**src/rtl/alu_mdu_ctrl.sv**
```systemverilog
// ALU control decoder with an iterative RV M-extension multiply/divide engine.
// Define MDU_FAST_MUL_EN to replace the iterative multiply with a single-cycle multiplier.
module alu_mdu_ctrl #(
  parameter int XLEN   = 32,
  parameter int UNROLL = 1
) (
  input  logic            clk,
  input  logic            reset,
  input  logic            in_valid,
  input  logic            op5,
  input  logic [2:0]      funct3,
  input  logic [6:0]      funct7,
  input  logic [1:0]      ALUOp,
  input  logic [XLEN-1:0] src_a,
  input  logic [XLEN-1:0] src_b,
  input  logic            flush,
  output logic [3:0]      ALUControl,
  output logic            is_muldiv,
  output logic            busy,
  output logic            out_valid,
  output logic [XLEN-1:0] mdu_result
);

  localparam int ITER = XLEN / UNROLL;
  localparam int CW   = $clog2(ITER);
  localparam logic [CW-1:0] CNT_LAST = CW'(ITER - 1);
  localparam logic [CW-1:0] CNT_ONE  = CW'(1);

  typedef enum logic [1:0] {
    S_IDLE = 2'b00,
    S_MUL  = 2'b01,
    S_DIV  = 2'b10,
    S_DONE = 2'b11
  } state_t;

  state_t              state_q, state_d;
  logic [CW-1:0]       cnt_q, cnt_d;
  logic [2:0]          op_q, op_d;
  logic                neg_q, neg_d;
  logic [XLEN-1:0]     opnd_q, opnd_d;
  logic [2*XLEN-1:0]   acc_q, acc_d;
  logic                out_valid_q, out_valid_d;
  logic [XLEN-1:0]     mdu_result_q, mdu_result_d;

  logic                signed_a, signed_b, sign_a, sign_b, neg_new;
  logic [XLEN-1:0]     mag_a, mag_b;
  logic                div_zero, div_ovf, accept;
  logic [2*XLEN-1:0]   mul_next, div_next;

  // Shift-add step: acc = {partial_hi, multiplier_lo}, m is the multiplicand magnitude.
  function automatic logic [2*XLEN-1:0] mul_step(input logic [2*XLEN-1:0] acc,
                                                 input logic [XLEN-1:0]   m);
    logic [2*XLEN-1:0] r;
    logic [XLEN:0]     sum;
    r = acc;
    for (int i = 0; i < UNROLL; i++) begin
      sum = {1'b0, r[2*XLEN-1:XLEN]} + (r[0] ? {1'b0, m} : {(XLEN+1){1'b0}});
      r   = {sum, r[XLEN-1:1]};
    end
    return r;
  endfunction

  // Restoring divide step: acc = {remainder, dividend/quotient}, d is the divisor magnitude.
  function automatic logic [2*XLEN-1:0] div_step(input logic [2*XLEN-1:0] acc,
                                                 input logic [XLEN-1:0]   d);
    logic [2*XLEN-1:0] r;
    logic [XLEN:0]     sh, diff;
    r = acc;
    for (int i = 0; i < UNROLL; i++) begin
      sh   = {r[2*XLEN-1:XLEN], r[XLEN-1]};
      diff = sh - {1'b0, d};
      r    = diff[XLEN] ? {sh[XLEN-1:0], r[XLEN-2:0], 1'b0}
                        : {diff[XLEN-1:0], r[XLEN-2:0], 1'b1};
    end
    return r;
  endfunction

  function automatic logic [XLEN-1:0] finalize(input logic [2:0]        op,
                                               input logic              neg,
                                               input logic [2*XLEN-1:0] acc);
    logic [2*XLEN-1:0] p;
    logic [XLEN-1:0]   q, r, res;
    p = neg ? -acc : acc;
    q = neg ? -acc[XLEN-1:0] : acc[XLEN-1:0];
    r = neg ? -acc[2*XLEN-1:XLEN] : acc[2*XLEN-1:XLEN];
    case (op)
      3'b000:                 res = p[XLEN-1:0];
      3'b001, 3'b010, 3'b011: res = p[2*XLEN-1:XLEN];
      3'b100, 3'b101:         res = q;
      default:                res = r;
    endcase
    return res;
  endfunction

  // Base ALU control code and M-op detection.
  always_comb begin
    is_muldiv = (ALUOp == 2'b10) & op5 & (funct7 == 7'b0000001);
    case (ALUOp)
      2'b00:   ALUControl = 4'b0000;
      2'b01:   ALUControl = 4'b1000;
      2'b11:   ALUControl = 4'b1111;
      default: begin
        if (op5 || (funct3 == 3'b101)) begin
          ALUControl = {funct7[5], funct3};
        end else begin
          ALUControl = {1'b0, funct3};
        end
      end
    endcase
  end

  // Operand signedness, magnitudes and divide special cases for the incoming op.
  always_comb begin
    case (funct3)
      3'b001, 3'b100, 3'b110: begin signed_a = 1'b1; signed_b = 1'b1; end
      3'b010:                 begin signed_a = 1'b1; signed_b = 1'b0; end
      default:                begin signed_a = 1'b0; signed_b = 1'b0; end
    endcase
    sign_a = signed_a & src_a[XLEN-1];
    sign_b = signed_b & src_b[XLEN-1];
    mag_a  = sign_a ? -src_a : src_a;
    mag_b  = sign_b ? -src_b : src_b;
    case (funct3)
      3'b001, 3'b100: neg_new = sign_a ^ sign_b;
      3'b010, 3'b110: neg_new = sign_a;
      default:        neg_new = 1'b0;
    endcase
    div_zero = (src_b == {XLEN{1'b0}});
    div_ovf  = signed_b & funct3[2] & (src_a == {1'b1, {(XLEN-1){1'b0}}}) &
               (src_b == {XLEN{1'b1}});
    accept   = in_valid & is_muldiv & (state_q == S_IDLE) & ~flush;
  end

  assign busy       = (state_q != S_IDLE) | (in_valid & is_muldiv & (state_q == S_IDLE));
  assign out_valid  = out_valid_q;
  assign mdu_result = mdu_result_q;

  // Engine next-state: accept, iterate, finalize into the result register.
  always_comb begin
    state_d      = state_q;
    cnt_d        = cnt_q;
    op_d         = op_q;
    neg_d        = neg_q;
    opnd_d       = opnd_q;
    acc_d        = acc_q;
    out_valid_d  = 1'b0;
    mdu_result_d = mdu_result_q;
    mul_next     = mul_step(acc_q, opnd_q);
    div_next     = div_step(acc_q, opnd_q);
    if (flush) begin
      state_d = S_IDLE;
    end else begin
      case (state_q)
        S_IDLE: begin
          if (accept) begin
            op_d  = funct3;
            neg_d = neg_new;
            cnt_d = {CW{1'b0}};
            if (!funct3[2]) begin
`ifdef MDU_FAST_MUL_EN
              mdu_result_d = finalize(funct3, neg_new,
                                      {{XLEN{1'b0}}, mag_a} * {{XLEN{1'b0}}, mag_b});
              out_valid_d  = 1'b1;
              state_d      = S_DONE;
`else
              acc_d   = {{XLEN{1'b0}}, mag_b};
              opnd_d  = mag_a;
              state_d = S_MUL;
`endif
            end else if (div_zero) begin
              mdu_result_d = funct3[1] ? src_a : {XLEN{1'b1}};
              out_valid_d  = 1'b1;
              state_d      = S_DONE;
            end else if (div_ovf) begin
              mdu_result_d = funct3[1] ? {XLEN{1'b0}} : src_a;
              out_valid_d  = 1'b1;
              state_d      = S_DONE;
            end else begin
              acc_d   = {{XLEN{1'b0}}, mag_a};
              opnd_d  = mag_b;
              state_d = S_DIV;
            end
          end else begin
            state_d = S_IDLE;
          end
        end
        S_MUL, S_DIV: begin
          acc_d = (state_q == S_MUL) ? mul_next : div_next;
          if (cnt_q == CNT_LAST) begin
            mdu_result_d = finalize(op_q, neg_q, acc_d);
            out_valid_d  = 1'b1;
            state_d      = S_DONE;
          end else begin
            cnt_d = cnt_q + CNT_ONE;
          end
        end
        S_DONE:  state_d = S_IDLE;
        default: state_d = S_IDLE;
      endcase
    end
  end

  // State and datapath registers.
  always_ff @(posedge clk or posedge reset) begin
    if (reset) begin
      state_q      <= S_IDLE;
      cnt_q        <= {CW{1'b0}};
      op_q         <= 3'b000;
      neg_q        <= 1'b0;
      opnd_q       <= {XLEN{1'b0}};
      acc_q        <= {(2*XLEN){1'b0}};
      out_valid_q  <= 1'b0;
      mdu_result_q <= {XLEN{1'b0}};
    end else begin
      state_q      <= state_d;
      cnt_q        <= cnt_d;
      op_q         <= op_d;
      neg_q        <= neg_d;
      opnd_q       <= opnd_d;
      acc_q        <= acc_d;
      out_valid_q  <= out_valid_d;
      mdu_result_q <= mdu_result_d;
    end
  end

endmodule

```
**config.mk**
```make
export PLATFORM = ihp-sg13g2
export DESIGN_NAME = alu_mdu_ctrl
export DESIGN_NICKNAME = d
export VERILOG_FILES = /design/src/rtl/alu_mdu_ctrl.sv
export SDC_FILE = /design/constraint.sdc
export NUM_CORES = 1
export LEC_CHECK = 0
export BUFFER_PORTS_ARGS = -buffer_cell sg13g2_buf_2
export CORE_MARGIN = 20
export CORE_UTILIZATION = 48
export DETAILED_ROUTE_END_ITERATION = 6
export GPL_TIMING_DRIVEN = 0
export HOLD_SLACK_MARGIN = 0.12
export PLACE_DENSITY_LB_ADDON = 0.05
export SLEW_MARGIN = 20
export SYNTH_ARGS = -nofsm -noshare
export SYNTH_HDL_FRONTEND = slang
export SYNTH_SLANG_ARGS = --single-unit
```
**constraint.sdc**
```tcl
create_clock -name clk -period 8.7 [get_ports clk]
set_clock_uncertainty 0.1 [all_clocks]
set_input_delay 0.435 -clock clk [delete_from_list [all_inputs] [get_ports clk]]
set_output_delay 0.435 -clock clk [all_outputs]
set_load 0.01 [all_outputs]
```
==> flow_summary.yaml, run 1 <==
status:
  violations: "fanout limit"
  status: "complete, but fails checks"
synthesis:
  ys_top_cells_by_area: "dfrbpq_1, o21ai_1, nand2_1, buf_1, mux2_1"
  synth_top_area_share_pct: 21.3
  synth_largest_area_cell: "dfrbpq_1"
  synth_compound_area_share_pct: 21.6
  ys_ff_latch: 140
  synth-simple-area-share_pct: 30.8
  synth_area_per_cell_sq_um: 11.8
  syn-cell-area_sq_um: 32200
  synth_nets: 2805
  syn_inst: 2724
  synth-seq-area-share_pct: 21.3
  synth-warning-count: 1
  ys_types: 38
  synth_comb_area_leader: "simple AND/OR/NAND/NOR gates"
  synth.area.mux_share_pct: 6.08
  synth_xor_area_share_pct: 8.65
cells_and_area:
  final_common_cell: "buf_1"
  drive_gt1_share_pct: 8.02
  area_growth_pct: 11.7
  final_cell_mix: "buf_1, o21ai_1, nand2_1"
  nets: 3139
  antennaDiodeCount: 0
  layoutNonFillerInstCount: 3068
pwr:
  p_leak_nw: 1990
  power.total_w: 0.00263
  intPower_w: 0.00181
  p_per_area_nw_per_um2: 73.0
  switching_power_w: 0.000820
  ir_drop_mv: 2.64
  seqPwrFrac_pct: 33.8
  switching_share_pct: 31.2
  p_comb_share_pct: 35.1
  clockPowerShare_pct: 31.0
clock_network:
  worstSkewPairLatency_ns: 0.39
  path_clk_slew_ns: 0.03
  clkSinkCount: 140
  cts_buffers: 49
  ctsResizeCount: 0
  htree_levels: 5
  cts_tree: "done"
  cts-root-buf: "buf_8"
  ctsLongestPathBuffers: 3
  post-cts-setup-buffer-count: 0
  ctsHoldBuffers: 0
floorplanning:
  rows: 67
  start_util_pct: 49.2
  die_h_um: 299
  core_area_sq_um: 65500
  nWellTaps: 0
  dieWidth_um: 299
  die_area_sq_um: 89400
  boundaryPins: 120
drt:
  via_per_inst: 7.09
  remaining_drc_errors: 0
  drt_wl_total_um: 114000
  drt_pass1_iterations: 5
  detail-route-antenna-nets: 0
  wl_per_cell_um: 37.2
  via_count: 21754
  drt_iter0_drc: 1945
global_route:
  grt-busiest-layer: "Metal2"
  grt_pass1_wl_um: 163000
  grt_max_degree: 17
  gr-usage-metal4_pct: 3.78
  first_global_vias: 20797
  gr-usage-metal3_pct: 26.1
  grt_overflow_total: 0
  grtUsageTotal_pct: 16.4
  antenna_found_initial: 1
  use_metal2_pct: 37.3
timing:
  drv_fanout: 1
  min_period_over_period_pct: 70.1
  setup_violations: 0
  final-max-slew-violation-count: 0
  post-route-min-period_ns: 6.10
  hold_violations: 0
  rsz0062_at_grt: "false"
  max_clock_freq_mhz: 164
  maxSlewHeadroom_pct: 82.8
  worst_slew_pin_slew_ns: 0.431
  finalSetupTns_ns: 0
worst_setup_path:
  cp_common_cell: "buf_1"
  regToRegSetupSlack_ns: 2.60
  crit_path_end_kind: "register"
  cp_slowest_cell: "buf_1"
  reg2reg_to: "mdu_result[1]$_DFFE_PP0P_"
  critPathLaunchType: "register"
  path_buf_inv: 19
  cp.arrival_ns: 6.25
  cp_max_fo: 8
  required_ns: 8.85
  rr_startpoint: "state_q[0]$_DFFE_PP0P_"
  rr_worst_depth: 26
  crit_family: "buffers and inverters"
  slowest_delay_ns: 0.36
  critPathKind: "register to register"
place:
  place.gp.congestion: 0.603
  post-dp-hpwl_um: 96500
  dp.cells: 3007
  port_buffers: 83
worst_hold_path:
  min_from: "flush"
  hold_path_end: "state_q[1]$_DFFE_PP0P_"
  hold_class: "input pin to register"
  holdPathStages: 2
flow_run:
  drv_cap: 0
[synth_stat cells]
cell      count
a21o_1       39
a21o_2        1
a21oi_1     184
a21oi_2       2
a221oi_1     68
a22oi_1      68
and2_1       67
and3_1       29
and4_1       19
buf_1       276
buf_16        1
buf_2        55
buf_4        27
buf_8         8
dfrbpq_1    140
inv_1       109
inv_2         1
inv_4         1
mux2_1      108
nand2_1     313
nand2_2       3
nand2b_1     64
nand2b_2      2
nand3_1      73
nand3b_1     21
nand4_1      51
nor2_1      215
nor2b_1      52
nor3_1       74
nor3_2        2
nor4_1       38
nor4_2       11
o21ai_1     333
or2_1        35
or3_1        27
or4_1        15
xnor2_1     120
xor2_1       72
[layout make-up]
type                       instances  area [sq um]
buffer                           367          3130
clock buffer                      49          1500
clock inverter                    12          65.3
fill                            4011         29500
inverter                         111           611
multi-input combinational       2106         21600
sequential                       140          6860
timing repair buffer             283          2200
[metrics by stage]
| step | utilization [%] | setup slack (ns) | hold slack (ns) | cell area (sq um) |
|---|---|---|---|---|
| floorplan | - | 5.31 | 0.168 | 32200 |
| global placement | 50.3 | 4.11 | 0.174 | 33000 |
| detailed placement | 52.5 | 2.68 | 0.177 | 34400 |
| CTS | 54.9 | 2.65 | 0.152 | 36000 |
| global route | 54.9 | 2.32 | 0.143 | 36000 |
| finish | 54.9 | 2.60 | 0.177 | 36000 |
[how the worst max path moves through the flow]
| stage | startpoint | endpoint | slack (ns) | cells past startpoint |
|---|---|---|---|---|
| global placement | state_q[0]$_DFFE_PP0P_ | mdu_result[8]$_DFFE_PP0P_ | 4.11 | 17 |
| CTS | acc_q[0]$_DFFE_PP0P_ | mdu_result[29]$_DFFE_PP0P_ | 2.65 | 27 |
| finish | state_q[0]$_DFFE_PP0P_ | mdu_result[1]$_DFFE_PP0P_ | 2.60 | 26 |
| global route | acc_q[0]$_DFFE_PP0P_ | mdu_result[21]$_DFFE_PP0P_ | 2.32 | 26 |
| detailed placement | acc_q[0]$_DFFE_PP0P_ | mdu_result[21]$_DFFE_PP0P_ | 2.68 | 26 |
| floorplan | opnd_q[0]$_DFFE_PP0P_ | mdu_result[31]$_DFFE_PP0P_ | 5.31 | 25 |
[layer usage]
metal   part of all wire, %  vias up  wire, um
Metal2                   42    10167     47900
Metal4                   13       71     15200
Metal1                    -    10103         -
Metal3                   44     1413     50400
Metal5                 0.60        -       687
[power by group through the flow]
| stage | sequential, W | combinational (W) | clock, W |
|---|---|---|---|
| 5_1_grt | 0.000889 | 0.000978 | 0.000843 |
| 3_3_place_gp | 0.000904 | 0.000851 | 0 |
| 4_1_cts | 0.000889 | 0.000893 | 0.000810 |
| 2_1_floorplan | 0.000900 | 0.000631 | 0 |
| 6_report | 0.000889 | 0.000923 | 0.000816 |
| 3_5_place_dp | 0.000896 | 0.000887 | 0 |
[flip-flops by register name, indices dropped and copies added (netlist names)]
register and cells:
neg_q 1, cnt_q 5, opnd_q 32, state_q 2
mdu_result 32, out_valid 1, acc_q 64, op_q 3
[kinds of logic after synthesis]
| kind of cell | count (synthesis) |
|---|---|
| DFF | 140 |
| buffers and inverters | 478 |
| xor gates and xnor gates | 192 |
| muxes | 108 |
| and+or+nand+nor | 1111 |
| AOI/OAI and AO/OA | 695 |
(Power assumes the default switching activity.)
==> run 2, diff against run 1 <==
==> constraint.sdc (replaced) <==
create_clock -name clk -period 5.2 [get_ports clk]
set_clock_uncertainty 0.1 [all_clocks]
set_input_delay 0.26 -clock clk [delete_from_list [all_inputs] [get_ports clk]]
set_output_delay 0.26 -clock clk [all_outputs]
set_load 0.01 [all_outputs]
==> run 2 against run 1 <==
  * The run still ends with fanout limit unresolved
  * Die area unchanged
  * Sequential cell count unchanged
  * Register-to-register slack got worse by 2.5 ns
  * Power increased by 68%
  * Global-route usage about the same
  * Routed wire length increased by 0.36%
  * Cell area increased by 1.1%
  * Non-clock buffer count increased by 21
  * Maximum frequency increased by 18%
  * Core utilization increased by 0.58 points
  * Sequential power increased by 68%
  * Critical path depth decreased by 4
  * Largest cell class unchanged
  * Highest routed layer unchanged
==> flow_summary.yaml, run 2 (synthesis results as in run 1) <==
cells_and_area:
  nets: 3160
  max_flop_register: "acc_q"
  layoutNonFillerInstCount: 3089
  largest_register_ffs: 64
  fillCellCount: 3982
  drive_gt1_share_pct: 8.81
  final_common_cell: "buf_1"
  final_cell_mix: "buf_1, o21ai_1, nand2_1"
  antennaDiodeCount: 0
  area_growth_pct: 12.9
drt:
  drt_wl_total_um: 115000
  drt_iter0_drc: 2149
  drt_pass1_iterations: 5
  wl_per_cell_um: 37.1
  via_count: 21912
  via_per_inst: 7.09
  detail-route-antenna-nets: 0
  remaining_drc_errors: 0
floorplanning:
  rows: 67
  core_area_sq_um: 65500
  die_h_um: 299
  dieWidth_um: 299
  start_util_pct: 49.2
  nWellTaps: 0
  boundaryPins: 120
  die_area_sq_um: 89400
worst_setup_path:
  cp.arrival_ns: 5.31
  critPathLaunchType: "register"
  path_buf_inv: 18
  crit_family: "buffers and inverters"
  required_ns: 5.36
  cp_max_fo: 8
  crit_path_end_kind: "register"
  worstPathCellList: "buf_1 > nand2b_1 > buf_1 > buf_1 > buf_1 > buf_1 > buf_1 > buf_1 > buf_2 > buf_1 > buf_1 > buf_1 > buf_1 > buf_1 > nand2_1 > buf_1 > buf_1 > buf_1 > buf_1 > nor3_1 > a221oi_1 > inv_1"
  slowest_delay_ns: 0.35
  cp_slowest_cell: "buf_1"
  critPathKind: "register to register"
  cp_common_cell: "buf_1"
flow_run:
  drv_cap: 0
worst_hold_path:
  hold_class: "input pin to register"
timing:
  max_clock_freq_mhz: 194
  worst_slew_pin_slew_ns: 0.466
  hold_ws_ns: 0.147
  rsz0062_at_grt: "false"
  maxSlewHeadroom_pct: 81.4
  drv_fanout: 1
  hold_violations: 0
  setup_violations: 0
  min_period_over_period_pct: 98.9
  post-route-min-period_ns: 5.15
  final-max-slew-violation-count: 0
pwr:
  ir_drop_mv: 4.43
  p_per_area_nw_per_um2: 121
  p_leak_nw: 1970
clock_network:
  cts_buffers: 49
  clkSinkCount: 140
  ctsLongestPathBuffers: 3
  path_clk_slew_ns: 0.03
  htree_levels: 5
  cts_tree: "done"
  worstSkewPairLatency_ns: 0.39
  cts-root-buf: "buf_8"
global_route:
  grt_pass1_wl_um: 163000
  grt_max_degree: 17
  first_global_vias: 20870
  grt_overflow_total: 0
  grtUsageTotal_pct: 16.5
  antenna_found_initial: 1
place:
  place.gp.congestion: 0.603
  post-dp-hpwl_um: 96500
  dp.cells: 3007
  port_buffers: 83
status:
  violations: "fanout limit"
  status: "complete, but fails checks"
run 2: cell count changes in the layout (fill, tap and decap cells not counted):
cell / delta
buf_2: +17
a21oi_2: +1
nor4_1: -1
dfrbpq_1: -1
buf_4: +5
nor3_1: -1
dlygate4sd3_1: +15
a21oi_1: -1
buf_1: -16
dfrbpq_2: +1
nor3_2: +1
nor4_2: +1
run 2: metrics by stage:
| step | TNS, ns | util, % | cell area, sq um | total power, W | setup slack (ns) |
|---|---|---|---|---|---|
| final | 0 | 55.5 | 36400 | 0.00442 | 0.0548 |
| after global routing | 0 | 55.5 | 36400 | 0.00456 | 0.00704 |
| after CTS | 0 | 55.4 | 36300 | 0.00435 | 0.00361 |
| after detailed placement | -19.59 | 52.5 | 34400 | 0.00298 | -0.819 |
| after global placement | 0 | 50.3 | 33000 | 0.00294 | 0.613 |
| after floorplan | 0 | - | 32200 | 0.00256 | 1.81 |
run 2: area by class of cell:
class	count	area [sq um]	area share [%]
multi-input combinational	2106	21600	59.5
sequential	140	6860	18.9
clock inverter	12	65.3	0.180
timing repair buffer	305	2570	7.05
inverter	111	611	1.68
clock buffer	49	1500	4.14
buffer	366	3120	8.58
run 2: where the power goes:
part           internal, W  switching [W]
clock network     0.000920       0.000441
logic             0.000642       0.000923
registers          0.00148      0.0000105
total              0.00304        0.00137
run 2: final timing paths:
path                                       startpoint                         end  slack (ns)  cells after the start
min reg2reg                mdu_result[11]$_DFFE_PP0P_  mdu_result[11]$_DFFE_PP0P_        0.18                      2
min                                          in_valid      state_q[1]$_DFFE_PP0P_        0.15                      5
min in group asynchronous                       reset       acc_q[28]$_DFFE_PP0P_        0.32                      3
max                            state_q[1]$_DFFE_PP0P_        acc_q[0]$_DFFE_PP0P_        0.05                     22
max in group asynchronous                       reset        acc_q[5]$_DFFE_PP0P_        3.59                      7
max reg2reg                    state_q[1]$_DFFE_PP0P_        acc_q[0]$_DFFE_PP0P_        0.05                     22
run 2: timing repair:
action,4_1_cts,5_1_grt
gates resized for setup,17,11
endpoints found under the setup margin,39,32
hold endpoints to repair,14,0
setup buffers,1,6
pin swaps,3,6
hold buffers,15,0
run 2: worst register-to-register path, delay by kind of cell, from the launching register on:
family / cells / stage delay [ns]
flops: 1 / 0.17
buf+inv: 18 / 4.01
compound gates: 1 / 0.10
simple gates: 3 / 0.67
run 2: metal layers:
metal   global-route usage, %  wire length (um)  share of wire (%)
Metal2                   37.5             48300                 42
Metal3                   26.0             50500                 44
Metal4                   3.69             15200                 13
Metal5                  0.150               647               0.56
==> run 3, diff against run 2 <==
--- a/config.mk
+++ b/config.mk
@@ -12,6 +12,7 @@
 export GPL_TIMING_DRIVEN = 0
 export HOLD_SLACK_MARGIN = 0.12
 export PLACE_DENSITY_LB_ADDON = 0.05
+export SETUP_SLACK_MARGIN = 0.2
 export SLEW_MARGIN = 20
 export SYNTH_ARGS = -nofsm -noshare
 export SYNTH_HDL_FRONTEND = slang
==> run 3 against run 2 <==
  * The run still ends with fanout limit unresolved
  * Combinational power about the same
  * Sequential cell count unchanged
  * Global-route usage about the same
  * Critical path depth unchanged
  * Critical path type unchanged
  * Critical endpoint is now mdu_result[16]$_DFFE_PP0P_
  * Largest cell class unchanged
==> flow_summary.yaml, run 3 (synthesis results as in run 1) <==
status:
  status: "complete, but fails checks"
  violations: "fanout limit"
pwr:
  switching_share_pct: 31.1
  clockPowerShare_pct: 30.8
  ir_drop_mv: 4.42
  seqPwrFrac_pct: 33.6
  intPower_w: 0.00305
  p_comb_share_pct: 35.6
  switching_power_w: 0.00138
  p_leak_nw: 1970
  p_per_area_nw_per_um2: 121
clock_network:
  cts_tree: "done"
  cts-root-buf: "buf_8"
  worstSkewPairLatency_ns: 0.39
  path_clk_slew_ns: 0.03
  ctsLongestPathBuffers: 3
  clkSinkCount: 140
  htree_levels: 5
  cts_buffers: 49
global_route:
  grt_overflow_total: 0
  grt_max_degree: 17
  antenna_found_initial: 1
  grtUsageTotal_pct: 16.5
  first_global_vias: 20891
  grt_pass1_wl_um: 163000
floorplanning:
  core_area_sq_um: 65500
  dieWidth_um: 299
  rows: 67
  die_area_sq_um: 89400
  die_h_um: 299
  start_util_pct: 49.2
  nWellTaps: 0
  boundaryPins: 120
place:
  post-dp-hpwl_um: 96500
  port_buffers: 83
  place.gp.congestion: 0.603
  place_worst_setup_slack_ns: -0.819
cells_and_area:
  final_cell_mix: "buf_1, o21ai_1, nand2_1"
  final_common_cell: "buf_1"
  area_growth_pct: 13.2
  register_area_sq_um: 6860
  largest_register_ffs: 64
  drive_gt1_share_pct: 9.15
  antennaDiodeCount: 0
  multi_input_area_sq_um: 21700
  max_flop_register: "acc_q"
  nets: 3165
  fillCellCount: 3971
  final_util_pct: 55.6
drt:
  remaining_drc_errors: 0
  wl_metal3_um: 50400
  via_per_inst: 7.07
  wl_metal4_um: 15600
  drt_wl_total_um: 114000
  top_layer_used: "Metal5"
  drt_pass1_iterations: 5
  wl_per_cell_um: 37.0
  drt_iter0_drc: 2008
  detail-route-antenna-nets: 0
  via_count: 21882
  routedLengthmetal2_um: 47700
worst_setup_path:
  cp_slowest_cell: "buf_1"
  crit_cells: 22
  cp_max_fo: 8
  crit_family: "buffers and inverters"
  required_ns: 5.35
  critPathLaunchType: "register"
  slowest_delay_ns: 0.33
  worstPathCellList: "buf_1 > nand2b_1 > buf_1 > buf_1 > buf_1 > buf_1 > buf_1 > buf_1 > buf_2 > buf_1 > buf_1 > buf_2 > buf_1 > buf_1 > buf_1 > buf_1 > nand2_1 > o21ai_1 > xnor2_1 > o21ai_1 > o21ai_1 > o21ai_1"
  cp_common_cell: "buf_1"
  cp.arrival_ns: 5.08
  rr_worst_depth: 22
  regToRegSetupSlack_ns: 0.27
  path_buf_inv: 15
  crit_path_end_kind: "register"
  critPathKind: "register to register"
timing:
  setup_violations: 0
  final-max-slew-violation-count: 0
  post-route-min-period_ns: 4.93
  max_clock_freq_mhz: 203
  fin_ws_ns: 0.273
  worst_slew_pin_slew_ns: 0.429
  hold_violations: 0
  drv_fanout: 1
  rsz0062_at_grt: "false"
  hold_ws_ns: 0.144
  min_period_over_period_pct: 94.7
  maxSlewHeadroom_pct: 82.9
worst_hold_path:
  holdPathStages: 5
  hold_class: "input pin to register"
flow_run:
  drv_cap: 0
-- run 3: power by group through the flow --
stage / clock network, W / logic (W) / registers, W
detailed placement: 0 / 0.00148 / 0.00150
global route: 0.00141 / 0.00167 / 0.00149
floorplan: 0 / 0.00106 / 0.00151
finish: 0.00136 / 0.00158 / 0.00149
global placement: 0 / 0.00142 / 0.00151
CTS: 0.00136 / 0.00151 / 0.00149
-- run 3: routing by layer --
metal / GRT usage (%) / vias to the layer above
Metal1: - / 10160
Metal2: 37.5 / 10221
Metal3: 26.0 / 1435
Metal4: 3.71 / 66
Metal5: 0.150 / -
-- run 3: what timing repair did --
item / 4_1_cts / 5_1_grt
setup buffers: 5 / 6
pin swaps: 7 / 13
hold buffers: 15 / 0
endpoints found under the hold margin: 14 / 0
cloned: 0 / 0
resized for setup: 23 / 20
endpoints found under the setup margin: 45 / 53
-- run 3: final timing paths --
kind | start | end
min in group asynchronous | reset | acc_q[28]$_DFFE_PP0P_
min reg2reg | mdu_result[11]$_DFFE_PP0P_ | mdu_result[11]$_DFFE_PP0P_
max reg2reg | state_q[1]$_DFFE_PP0P_ | mdu_result[16]$_DFFE_PP0P_
max | state_q[1]$_DFFE_PP0P_ | mdu_result[16]$_DFFE_PP0P_
min | in_valid | state_q[1]$_DFFE_PP0P_
max in group asynchronous | reset | acc_q[4]$_DFFE_PP0P_
-- run 3: final cells by class --
class	count	share of cell area, %
Multi-Input combinational cell	2106	59.4
Sequential cell	140	18.8
Buffer	367	8.61
Timing Repair Buffer	309	7.18
Clock buffer	49	4.13
Inverter	111	1.68
Clock inverter	12	0.179
-- run 3: metrics by stage --
stage | instances | total power (W) | setup TNS [ns] | cell area (sq um)
final | 3094 | 0.00443 | 0 | 36500
after global routing | 3094 | 0.00457 | 0 | 36500
after CTS | 3088 | 0.00435 | 0 | 36300
after detailed placement | 3007 | 0.00298 | -19.59 | 34400
after global placement | 2807 | 0.00294 | 0 | 33000
after floorplan | 2724 | 0.00256 | 0 | 32200
-- run 3: worst reg2reg max path, stage by stage (launching register included) --
cell and delay (ns):
dfrbpq_1 0.17, buf_1 0.14, nand2b_1 0.10, buf_1 0.13
buf_1 0.26, buf_1 0.22, buf_1 0.28, buf_1 0.20
buf_1 0.31, buf_2 0.24, buf_1 0.32, buf_1 0.21
buf_2 0.24, buf_1 0.15, buf_1 0.33, buf_1 0.23
buf_1 0.30, nand2_1 0.10, o21ai_1 0.12, xnor2_1 0.20
o21ai_1 0.12, o21ai_1 0.25, o21ai_1 0.08
